[config.mk]
export PLATFORM = ihp-sg13g2
export DESIGN_NAME = mem_data_arbiter
export DESIGN_NICKNAME = d
export VERILOG_FILES = /design/src/rtl/mem_data_arbiter_pkg.sv /design/src/rtl/mem_arb_rr_pick.sv /design/src/rtl/mem_data_arbiter.sv
export SDC_FILE = /design/constraint.sdc
export NUM_CORES = 1
export LEC_CHECK = 0
export BUFFER_PORTS_ARGS = -buffer_cell sg13g2_buf_2
export CORE_AREA = 24 24 144 147
export DETAILED_ROUTE_END_ITERATION = 10
export DIE_AREA = 0 0 168 171
export PLACE_DENSITY = 0.9
export SLEW_MARGIN = 20
export SYNTH_ARGS = -nofsm -noshare
export SYNTH_HDL_FRONTEND = slang
export SYNTH_SLANG_ARGS = --single-unit
[constraint.sdc]
create_clock -name clk -period 1.5 [get_ports clk]
set_input_delay 0.3 -clock clk [delete_from_list [all_inputs] [get_ports clk]]
set_output_delay 0.3 -clock clk [all_outputs]
set_load 0.02 [all_outputs]
[src/rtl/mem_data_arbiter_pkg.sv]
// Shared definitions for the data-memory arbiter:
// state encoding, port indices and memory geometry.
package mem_data_arbiter_pkg;

   localparam int ARB_AW = 8;
   localparam int ARB_DW = 32;
   localparam int CNT_W  = 4;

   localparam logic [1:0] ST_IDLE = 2'd0;
   localparam logic [1:0] ST_OWN0 = 2'd1;
   localparam logic [1:0] ST_OWN1 = 2'd2;

   localparam logic PORT_CPU = 1'b0;
   localparam logic PORT_DMA = 1'b1;

   typedef struct packed {
      logic valid;
      logic port;
   } grant_t;

   function automatic logic [1:0] own_state(input logic port);
      return port ? ST_OWN1 : ST_OWN0;
   endfunction

endpackage

[src/rtl/mem_arb_rr_pick.sv]
// Next-owner selection and burst counting for the
// two-port data-memory arbiter (purely combinational).
module mem_arb_rr_pick
   import mem_data_arbiter_pkg::*;
#(
   parameter int MAX_BURST = 4
) (
   input  logic [1:0]       state,
   input  logic [CNT_W-1:0] count,
   input  logic             last,
   input  logic             req0,
   input  logic             req1,
   output grant_t           gnt,
   output logic [1:0]       state_nx,
   output logic [CNT_W-1:0] count_nx
);

   localparam logic [CNT_W-1:0] MAXC = CNT_W'(MAX_BURST);

   logic cap;
   logic kept;

   assign cap = (count >= MAXC);

   always_comb begin
      gnt = '0;
      unique case (1'b1)
         (state == ST_OWN0): begin
            if (req0 && (!req1 || !cap))
               gnt = '{valid: 1'b1, port: PORT_CPU};
            else if (req1)
               gnt = '{valid: 1'b1, port: PORT_DMA};
         end
         (state == ST_OWN1): begin
            if (req1 && (!req0 || !cap))
               gnt = '{valid: 1'b1, port: PORT_DMA};
            else if (req0)
               gnt = '{valid: 1'b1, port: PORT_CPU};
         end
         default: begin
            // Idle tie goes to whoever was not served last.
            if (req0 && req1)
               gnt = '{valid: 1'b1, port: !last};
            else if (req0 || req1)
               gnt = '{valid: 1'b1, port: req1};
         end
      endcase
   end

   assign kept = gnt.valid && (state == own_state(gnt.port));

   always_comb begin
      state_nx = ST_IDLE;
      count_nx = '0;
      if (gnt.valid) begin
         state_nx = own_state(gnt.port);
         if (!kept)
            count_nx = CNT_W'(1);
         else if (cap)
            count_nx = MAXC;
         else
            count_nx = count + CNT_W'(1);
      end
   end

endmodule

[src/rtl/mem_data_arbiter.sv]
// Two-port round-robin arbiter in front of the data memory
// with bounded bursts and registered read return.
module mem_data_arbiter
   import mem_data_arbiter_pkg::*;
#(
   parameter int AW         = ARB_AW,
   parameter int DW         = ARB_DW,
   parameter int MAX_BURST  = 4,
   parameter int FIRST_PORT = 0
) (
   input  logic                 clk,
   input  logic                 rst_n,
   input  logic                 req0,
   input  logic                 req1,
   input  logic                 we0,
   input  logic                 we1,
   input  logic [AW-1:0]        addr0,
   input  logic [AW-1:0]        addr1,
   input  logic signed [DW-1:0] wdata0,
   input  logic signed [DW-1:0] wdata1,
   output logic                 gnt0,
   output logic                 gnt1,
   output logic                 rvalid0,
   output logic                 rvalid1,
   output logic signed [DW-1:0] rdata0,
   output logic signed [DW-1:0] rdata1,
   output logic                 mem_wr,
   output logic [AW-1:0]        mem_addr,
   output logic [DW-1:0]        mem_wdata,
   input  logic [DW-1:0]        mem_rdata
);

   localparam logic LAST_RST = (FIRST_PORT == 0);

   logic [1:0]       state;
   logic [1:0]       state_nx;
   logic [CNT_W-1:0] count;
   logic [CNT_W-1:0] count_nx;
   logic             last;
   grant_t           pick;
   logic             rd0;
   logic             rd1;

   mem_arb_rr_pick #(
      .MAX_BURST (MAX_BURST)
   ) u_pick (
      .state    (state),
      .count    (count),
      .last     (last),
      .req0     (req0),
      .req1     (req1),
      .gnt      (pick),
      .state_nx (state_nx),
      .count_nx (count_nx)
   );

   // Grants are gated so nothing reaches memory during reset.
   assign gnt0 = rst_n && pick.valid && (pick.port == PORT_CPU);
   assign gnt1 = rst_n && pick.valid && (pick.port == PORT_DMA);

   assign mem_wr = (gnt0 && we0) || (gnt1 && we1);

   always_comb begin
      mem_addr  = '0;
      mem_wdata = '0;
      if (rst_n) begin
         mem_addr  = gnt1 ? addr1 : addr0;
         mem_wdata = gnt1 ? wdata1 : wdata0;
      end
   end

   always_ff @(posedge clk or negedge rst_n) begin
      if (!rst_n) begin
         state <= ST_IDLE;
         count <= '0;
         last  <= LAST_RST;
      end else begin
         state <= state_nx;
         count <= count_nx;
         if (pick.valid)
            last <= pick.port;
      end
   end

   assign rd0 = gnt0 && !we0;
   assign rd1 = gnt1 && !we1;

   always_ff @(posedge clk or negedge rst_n) begin
      if (!rst_n) begin
         rvalid0 <= 1'b0;
         rvalid1 <= 1'b0;
         rdata0  <= '0;
         rdata1  <= '0;
      end else begin
         rvalid0 <= rd0;
         rvalid1 <= rd1;
         if (rd0)
            rdata0 <= mem_rdata;
         if (rd1)
            rdata1 <= mem_rdata;
      end
   end

endmodule

==> results of run 1 <==
## power breakdown
part | internal, W | switching [W]
sequential | 0.00322 | 0.000180
clock | 0.000818 | 0.000525
combinational | 0.000856 | 0.000894
## synth_stat cells
| master | instances |
|---|---|
| a21oi_1 | 5 |
| a21oi_2 | 1 |
| a221oi_1 | 1 |
| a22oi_1 | 2 |
| and2_1 | 2 |
| buf_1 | 17 |
| buf_2 | 5 |
| buf_4 | 3 |
| dfrbpq_1 | 72 |
| inv_1 | 6 |
| inv_2 | 1 |
| mux2_1 | 65 |
| nand2_1 | 40 |
| nand2b_1 | 1 |
| nand3_1 | 42 |
| nand3b_1 | 2 |
| nor2_1 | 6 |
| nor2b_1 | 5 |
| nor3_1 | 2 |
| o21ai_1 | 40 |
| xnor2_1 | 2 |
## logic make-up (layout without fill, tap and decap cells)
kind of cell | after synthesis | count (layout)
flops | 72 | 72
compound gates | 49 | 49
simple gates | 100 | 100
mux | 65 | 65
xor+xnor | 2 | 2
buf+inv | 32 | 344
## sequential cells by signal, summed over array words and instances (netlist names)
| name | count |
|---|---|
| rvalid1 | 1 |
| state | 2 |
| rdata0 | 32 |
| rdata1 | 32 |
| rvalid0 | 1 |
| last | 1 |
| count | 3 |
## timing repair
item                                    in CTS  in global routing
endpoints found under the setup margin      43                 77
pin swaps                                   15                 29
hold buffers                                 0                  0
gates resized for setup                     29                 23
setup buffers                               13                  9
## worst max-delay path, stage by stage (launching register included)
cell and delay (ps):
dfrbpq_2 210, xnor2_1 110, nand3_1 100, nand3_1 90, buf_8 100, buf_16 80, buf_8 70, nand3_1 110
o21ai_1 100, buf_2 150
## worst max-delay path by stage
stage                        start             to  slack (ps)  cells past startpoint
after floorplan               req0    mem_addr[0]         140                      6
after global placement        req0      rdata1[5]          30                     10
after detailed placement      req0   mem_wdata[6]         -20                      9
after CTS                 state[0]  mem_wdata[14]        -160                      9
after global routing      state[0]    mem_addr[2]        -340                      9
final                     state[1]    mem_addr[2]        -240                      9
## layout make-up
| cell class | instances | area, sq um |
|---|---|---|
| inverters | 7 | 39.9 |
| multi-input cells | 216 | 2510 |
| flip-flops and latches | 72 | 3530 |
| repair buffers | 312 | 3330 |
| clock buffers | 17 | 392 |
| clock inverters | 8 | 43.5 |
| fillers | 600 | 4210 |
## per-stage QoR
step | utilization | instance area, sq um
floorplan | - | 6280
global placement | 0.628 | 8830
detailed placement | 0.628 | 8830
CTS | 0.679 | 9550
global route | 0.700 | 9850
finish | 0.700 | 9850
## per-layer routing
| metal | vias up | part of all wire | GRT usage | routed length, microns |
|---|---|---|---|---|
| Metal1 | 1807 | - | - | - |
| Metal2 | 1695 | 0.50 | 0.222 | 10400 |
| Metal3 | 103 | 0.48 | 0.156 | 9920 |
| Metal4 | 0 | 0.026 | 0.000476 | 550 |
| Metal5 | - | 0 | 0 | 0 |
==> qor.yml, run 1 <==
finalHoldViolCount: 0
syn_area_sq_um: 6280
ys_warn_count: 1
cp.arrival_ps: 1440
hold_path.class: "input port to flip-flop"
antenna_cells: 0
drive_gt1_frac: 0.460
drc_errors: 0
synth-seq-area-share: 0.562
critPathCaptureType: "output pin"
drtIter0Drc: 232
dp_cells: 591
syn2layout_area_growth_pct: 56.8
drv_fanout: 1
nWellTaps: 0
place_ws_ps: -23.9
slew_violations: 0
fin_tns_setup_ps: -6510
power_density_nw_per_um2: 660
final_common_cell: "buf_2"
grt_max_degree: 17
synth.net_count: 438
synth_seq_cells: 72
io_pins: 227
cts_buffers: 17
maxCapViolations: 0
die-width_microns: 168
synth_xor_area_frac: 0.00462
synth_cell_types: 21
gp_congestion: 0.638
antenna_found_initial: 0
finalClockSkew_ps: 5.25
synth_top_cell_area_share: 0.562
fmax_mhz: 574
avgRoutedWirePerCell_microns: 33.0
rsz0062_at_grt: "yes"
vias: 3605
r2r_cells: 11
wl_mm: 20.8
crit_type: "flip-flop to output pin"
clk_latency_ps: 330
rows: 31
avgSynthCellArea_sq_um: 19.6
hpwl_mm: 16.6
clockBufferDepth: 2
synth_compound_area_frac: 0.0731
critPathMaxFanout: 6
layout.nets: 744
clock_sinks: 72
max-slew-margin-rel: 0.908
rr_endpoint: "rdata1[26]"
initial_utilization: 0.446
violations: "fanout limit, setup timing"
worstMarginPinSlew_ps: 231
grt_pass1_vias: 3728
cts_tree: "built"
r2r_slack_ps: 120
core-area_sq_um: 14100
total_power_w: 0.00650
die_h_microns: 171
fin_crit_ps: 1740
reg2reg_from: "state[0]"
yosys-top-cells-area: "dfrbpq_1, mux2_1, nand3_1, o21ai_1, nand2_1"
p_leak_nw: 366
status: "finished, violations left"
cts_max_level: 4
worst_slack_ps: -241
viasPerCell: 5.70
peakVddDrop_mv: 12.8
antenna_left: 0
grt_usage: 0.0927
post-route-period-util: 1.16
min_to: "rdata0[30]"
stdcell_count: 632
clockRootBuffer: "buf_4"
whs_ps: 167
min-delay-start: "mem_rdata[30]"
synthCells: 320
grt_pass1_wl_mm: 28.9
clk_pin_slew_worst_paths_ps: 30
most-common-layout-cells: "buf_2, dfrbpq_1, mux2_1"
muxShareOfSynthArea: 0.188
worstPathRequired_ps: 1200
hold_depth: 2
port_buffers: 226
dieArea_sq_um: 28700
gr-total-overflow: 0
startpoint_type: "flip-flop"
synth_area_leader_cell: "dfrbpq_1"
setup_viol: 43
first_pass_iters: 4
synth_comb_area_leader: "multiplexers"
synth_simple_gate_area_frac: 0.132
Note: power is estimated with default switching activity, not from simulation.
==> run 2: changes to the inputs <==
- clock period: 1.5 -> 1.7 ns (I/O delays scaled with it)
==> qor.yml, run 2 (synthesis gave the netlist of run 1 again) <==
nWellTaps: 0
grt_pass1_wl_mm: 27.7
syn2layout_area_growth_pct: 47.8
cpPeakStageDelay_ps: 210
cts_tree: "built"
cp_num_cells: 9
dr_wl_metal4_microns: 350
hpwl_mm: 16.5
r2r_cells: 10
min-delay-start: "mem_rdata[22]"
clockBufferDepth: 2
dieArea_sq_um: 28700
startpoint: "state[0]"
fmax_mhz: 565
status: "finished, violations left"
stdcell_area_sq_um: 9280
grt_pass1_vias: 3601
setup_viol: 34
initial_utilization: 0.446
grt_usage: 0.0891
cp_num_buf_inv: 4
hold_depth: 2
drv_fanout: 1
r2r_slack_ps: 220
maxCapViolations: 0
finalHoldViolCount: 0
p_leak_nw: 384
reg2reg_from: "state[0]"
max-slew-margin-rel: 0.873
wl_metal2_mm: 9.46
rr_endpoint: "rdata1[18]"
violations: "fanout limit, setup timing"
drtIter0Drc: 181
cts_max_level: 4
worstMarginPinSlew_ps: 318
rsz0062_at_grt: "yes"
drive_gt1_frac: 0.448
clockRootBuffer: "buf_4"
first_pass_iters: 4
gr-total-overflow: 0
avgRoutedWirePerCell_microns: 32.3
core-area_sq_um: 14100
die_h_microns: 171
drc_errors: 0
cts_buffers: 17
power_density_nw_per_um2: 601
startpoint_type: "flip-flop"
viasPerCell: 5.57
wl_mm: 19.7
critPathMaxFanout: 8
gp_congestion: 0.625
antenna_cells: 0
whs_ps: 208
slew_violations: 0
rows: 31
clk_pin_slew_worst_paths_ps: 30
layout.nets: 722
worstPathRequired_ps: 1360
reg_top3: "rdata0 (32), rdata1 (32), count (3)"
vias: 3396
min_to: "rdata1[22]"
fillers: 642
most-common-layout-cells: "buf_2, dfrbpq_1, mux2_1"
fin_crit_ps: 1770
cp.arrival_ps: 1430
fin_tns_setup_ps: -1080
clock_sinks: 72
post-route-period-util: 1.04
post-route-util: 0.660
die-width_microns: 168
worst_slack_ps: -68.8
dpl_cell_area_sq_um: 8620
port_buffers: 226
crit_family: "buffers and inverters"
io_pins: 227
grt_max_degree: 17
final_common_cell: "buf_2"
crit_path_top_delay_cell: "dfrbpq_2"
antenna_found_initial: 0
hold_path.class: "input port to flip-flop"
hold_buffers: 0
antenna_left: 0
place_ws_ps: 33.3
finalClockSkew_ps: 1.70
cp_cell_sequence: "xnor2_1 -> nand3_1 -> nand3_1 -> buf_2 -> buf_8 -> buf_2 -> nand3_1 -> o21ai_1 -> buf_2"
critPathCaptureType: "output pin"
metal3_length_mm: 9.82
peakVddDrop_mv: 9.34
crit_type: "flip-flop to output pin"
clk_latency_ps: 330
==> run 2: where the power goes <==
| part | internal (W) | total (W) | switching [W] |
|---|---|---|---|
| clock | 0.000722 | 0.00117 | 0.000452 |
| combinational | 0.000665 | 0.00141 | 0.000744 |
| sequential | 0.00284 | 0.00300 | 0.000155 |
| total | 0.00423 | 0.00558 | 0.00135 |
==> run 2: layout make-up <==
class | instances | area, sq um | share of cell area
clock buffers | 17 | 392 | 0.0422
repair buffers | 290 | 2770 | 0.299
inverters | 7 | 39.9 | 0.00430
clock inverters | 8 | 43.5 | 0.00469
multi-input cells | 216 | 2500 | 0.270
flip-flops and latches | 72 | 3530 | 0.381
==> run 2: repair_timing <==
action / CTS / global route
setup buffers: 2 / 4
setup endpoints to repair: 39 / 42
pin swaps: 3 / 21
resized for setup: 20 / 16
==> run 2: layer usage <==
layer | vias to the layer above | GRT usage | share of wire
Metal2 | 1559 | 0.203 | 0.48
Metal5 | - | 0 | 0.0027
Metal3 | 83 | 0.158 | 0.50
Metal1 | 1752 | - | -
Metal4 | 2 | 0 | 0.018
==> run 2: worst max path at each step <==
stage / to / slack, ps
6_report: mem_addr[7] / -70
5_1_grt: mem_wdata[14] / -170
4_1_cts: mem_wdata[22] / 4
3_5_place_dp: mem_wdata[8] / 30
3_3_place_gp: rdata1[25] / 70
2_1_floorplan: mem_addr[0] / 260
==> run 2: worst reg2reg max path, delay by kind of cell, from the launching register on <==
kind                   cells  stage delay [ps]
flip-flops                 1              210
buffers and inverters      5              570
AND/OR/NAND/NOR            3              270
multiplexers               1              200
XOR/XNOR                   1              120
==> run 2: metrics by stage <==
stage | total power (W) | cells
after global placement | 0.00431 | 579
after CTS | 0.00557 | 606
after floorplan | 0.00366 | 320
final | 0.00558 | 610
after global routing | 0.00580 | 610
after detailed placement | 0.00436 | 579
==> run 3: changes to the inputs <==
- CORE_AREA: 24 24 144 147 -> 24 24 151 154
- DIE_AREA: 0 0 168 171 -> 0 0 175 178
- PLACE_DENSITY: 0.9 -> 0.82
==> qor.yml, run 3 (synthesis gave the netlist of run 1 again) <==
crit_type: "flip-flop to output pin"
clock_sinks: 72
r2r_cells: 10
vias: 3351
reg2reg_from: "state[1]"
max-slew-margin-rel: 0.895
clkPwrFrac: 0.209
cp_cell_sequence: "xnor2_1 -> nand3_1 -> nand3_1 -> buf_8 -> buf_16 -> buf_16 -> nand3_1 -> o21ai_1 -> buf_2"
avgRoutedWirePerCell_microns: 33.0
dr_wl_metal4_microns: 554
cts_max_level: 4
rsz0062_at_grt: "yes"
grt_usage: 0.0844
startpoint: "state[1]"
stdcell_count: 607
switching_share: 0.241
wl_mm: 20.0
clockBufferDepth: 2
violations: "fanout limit, setup timing"
fmax_mhz: 581
antenna_cells: 0
fillers: 788
core-area_sq_um: 15800
power_density_nw_per_um2: 596
die-width_microns: 175
port_buffers: 226
grt_max_degree: 17
crit_path_top_delay_cell: "dfrbpq_2"
final_common_cell: "buf_2"
worstMarginPinSlew_ps: 262
cts_buffers: 17
cpMostUsedCell: "nand3_1"
antenna_left: 0
gp_congestion: 0.656
hold_buffers: 0
io_pins: 227
dp_cells: 578
gr-total-overflow: 0
cp_num_cells: 9
finalClockSkew_ps: 1.96
layout.nets: 719
hold_path.class: "input port to flip-flop"
reg_top3: "rdata0 (32), rdata1 (32), count (3)"
post-route-period-util: 1.01
critPathMaxFanout: 8
dpl_cell_area_sq_um: 8640
maxCapViolations: 0
p_sw_w: 0.00136
grt_pass1_vias: 3615
setup_viol: 1
fin_crit_ps: 1720
worstPathRequired_ps: 1360
drv_fanout: 1
wl_metal2_mm: 8.48
peakVddDrop_mv: 16.9
metal3_length_mm: 11.0
p_leak_nw: 485
cp_num_buf_inv: 4
clk_latency_ps: 330
pwr-share-comb: 0.261
dieArea_sq_um: 31200
critPathCaptureType: "output pin"
most-common-layout-cells: "buf_2, dfrbpq_1, mux2_1"
whs_ps: 204
die_h_microns: 178
initial_utilization: 0.397
crit_end: "mem_wdata[20]"
cts_tree: "built"
hpwl_mm: 16.8
viasPerCell: 5.52
crit_family: "buffers and inverters"
slew_violations: 0
finalHoldViolCount: 0
cp.arrival_ps: 1380
syn2layout_area_growth_pct: 50.6
stdcell_area_sq_um: 9460
drtIter0Drc: 148
p_seq_frac: 0.530
cpPeakStageDelay_ps: 200
drive_gt1_frac: 0.458
antenna_found_initial: 0
clockRootBuffer: "buf_4"
status: "finished, violations left"
nWellTaps: 0
startpoint_type: "flip-flop"
rows: 33
first_pass_iters: 4
rr_endpoint: "rdata1[9]"
r2r_slack_ps: 280
intPower_w: 0.00428
worst_slack_ps: -20.2
drc_errors: 0
grt_pass1_wl_mm: 28.4
clk_pin_slew_worst_paths_ps: 30
[run 3: changes by cell type in the layout (fill, tap and decap cells not counted), sizes merged]
cell | before | now
buf | 307 | 304
[run 3: layout make-up]
type / count / area, sq um / share of cell area
flip-flops and latches: 72 / 3530 / 0.374
clock inverters: 8 / 43.5 / 0.00460
clock buffers: 17 / 392 / 0.0414
repair buffers: 287 / 2940 / 0.311
inverters: 7 / 39.9 / 0.00422
multi-input cells: 216 / 2510 / 0.265
[run 3: layer usage]
metal	global-route usage	vias to the layer above	share of wire
Metal1	-	1748	-
Metal2	0.174	1510	0.42
Metal3	0.162	93	0.55
Metal4	0.00304	0	0.028
Metal5	0	-	0
[run 3: per-stage QoR]
step | util | worst slack, ps | TNS (ps) | power (W)
finish | 0.598 | -20.2 | -20.2 | 0.00564
global route | 0.598 | -148 | -2900 | 0.00586
CTS | 0.583 | -11.9 | -42.4 | 0.00560
detailed placement | 0.547 | 36.8 | 0 | 0.00437
global placement | 0.547 | 76.3 | 0 | 0.00433
floorplan | - | 262 | 0 | 0.00366
[run 3: worst min path at each step]
stage | depth (start not counted) | slack [ps] | endpoint | start
after floorplan | 2 | 280 | last | last
after global placement | 2 | 300 | last | last
after detailed placement | 1 | 310 | rdata0[13] | rdata0[13]
after CTS | 2 | 190 | rdata0[10] | mem_rdata[10]
after global routing | 2 | 180 | rdata0[13] | mem_rdata[13]
final | 2 | 200 | rdata0[10] | mem_rdata[10]
[run 3: what timing repair did]
item / CTS / global route
gates resized for setup: 20 / 20
setup buffers: 4 / 0
hold endpoints to repair: 0 / 0
pin swaps: 8 / 41
endpoints found under the setup margin: 40 / 42
[run 3: power groups by stage]
stage               sequential, W  clock, W  combinational, W
floorplan                 0.00322         0          0.000442
global placement          0.00299         0           0.00134
detailed placement        0.00301         0           0.00136
CTS                       0.00299   0.00119           0.00141
global route              0.00302   0.00128           0.00156
finish                    0.00299   0.00118           0.00147
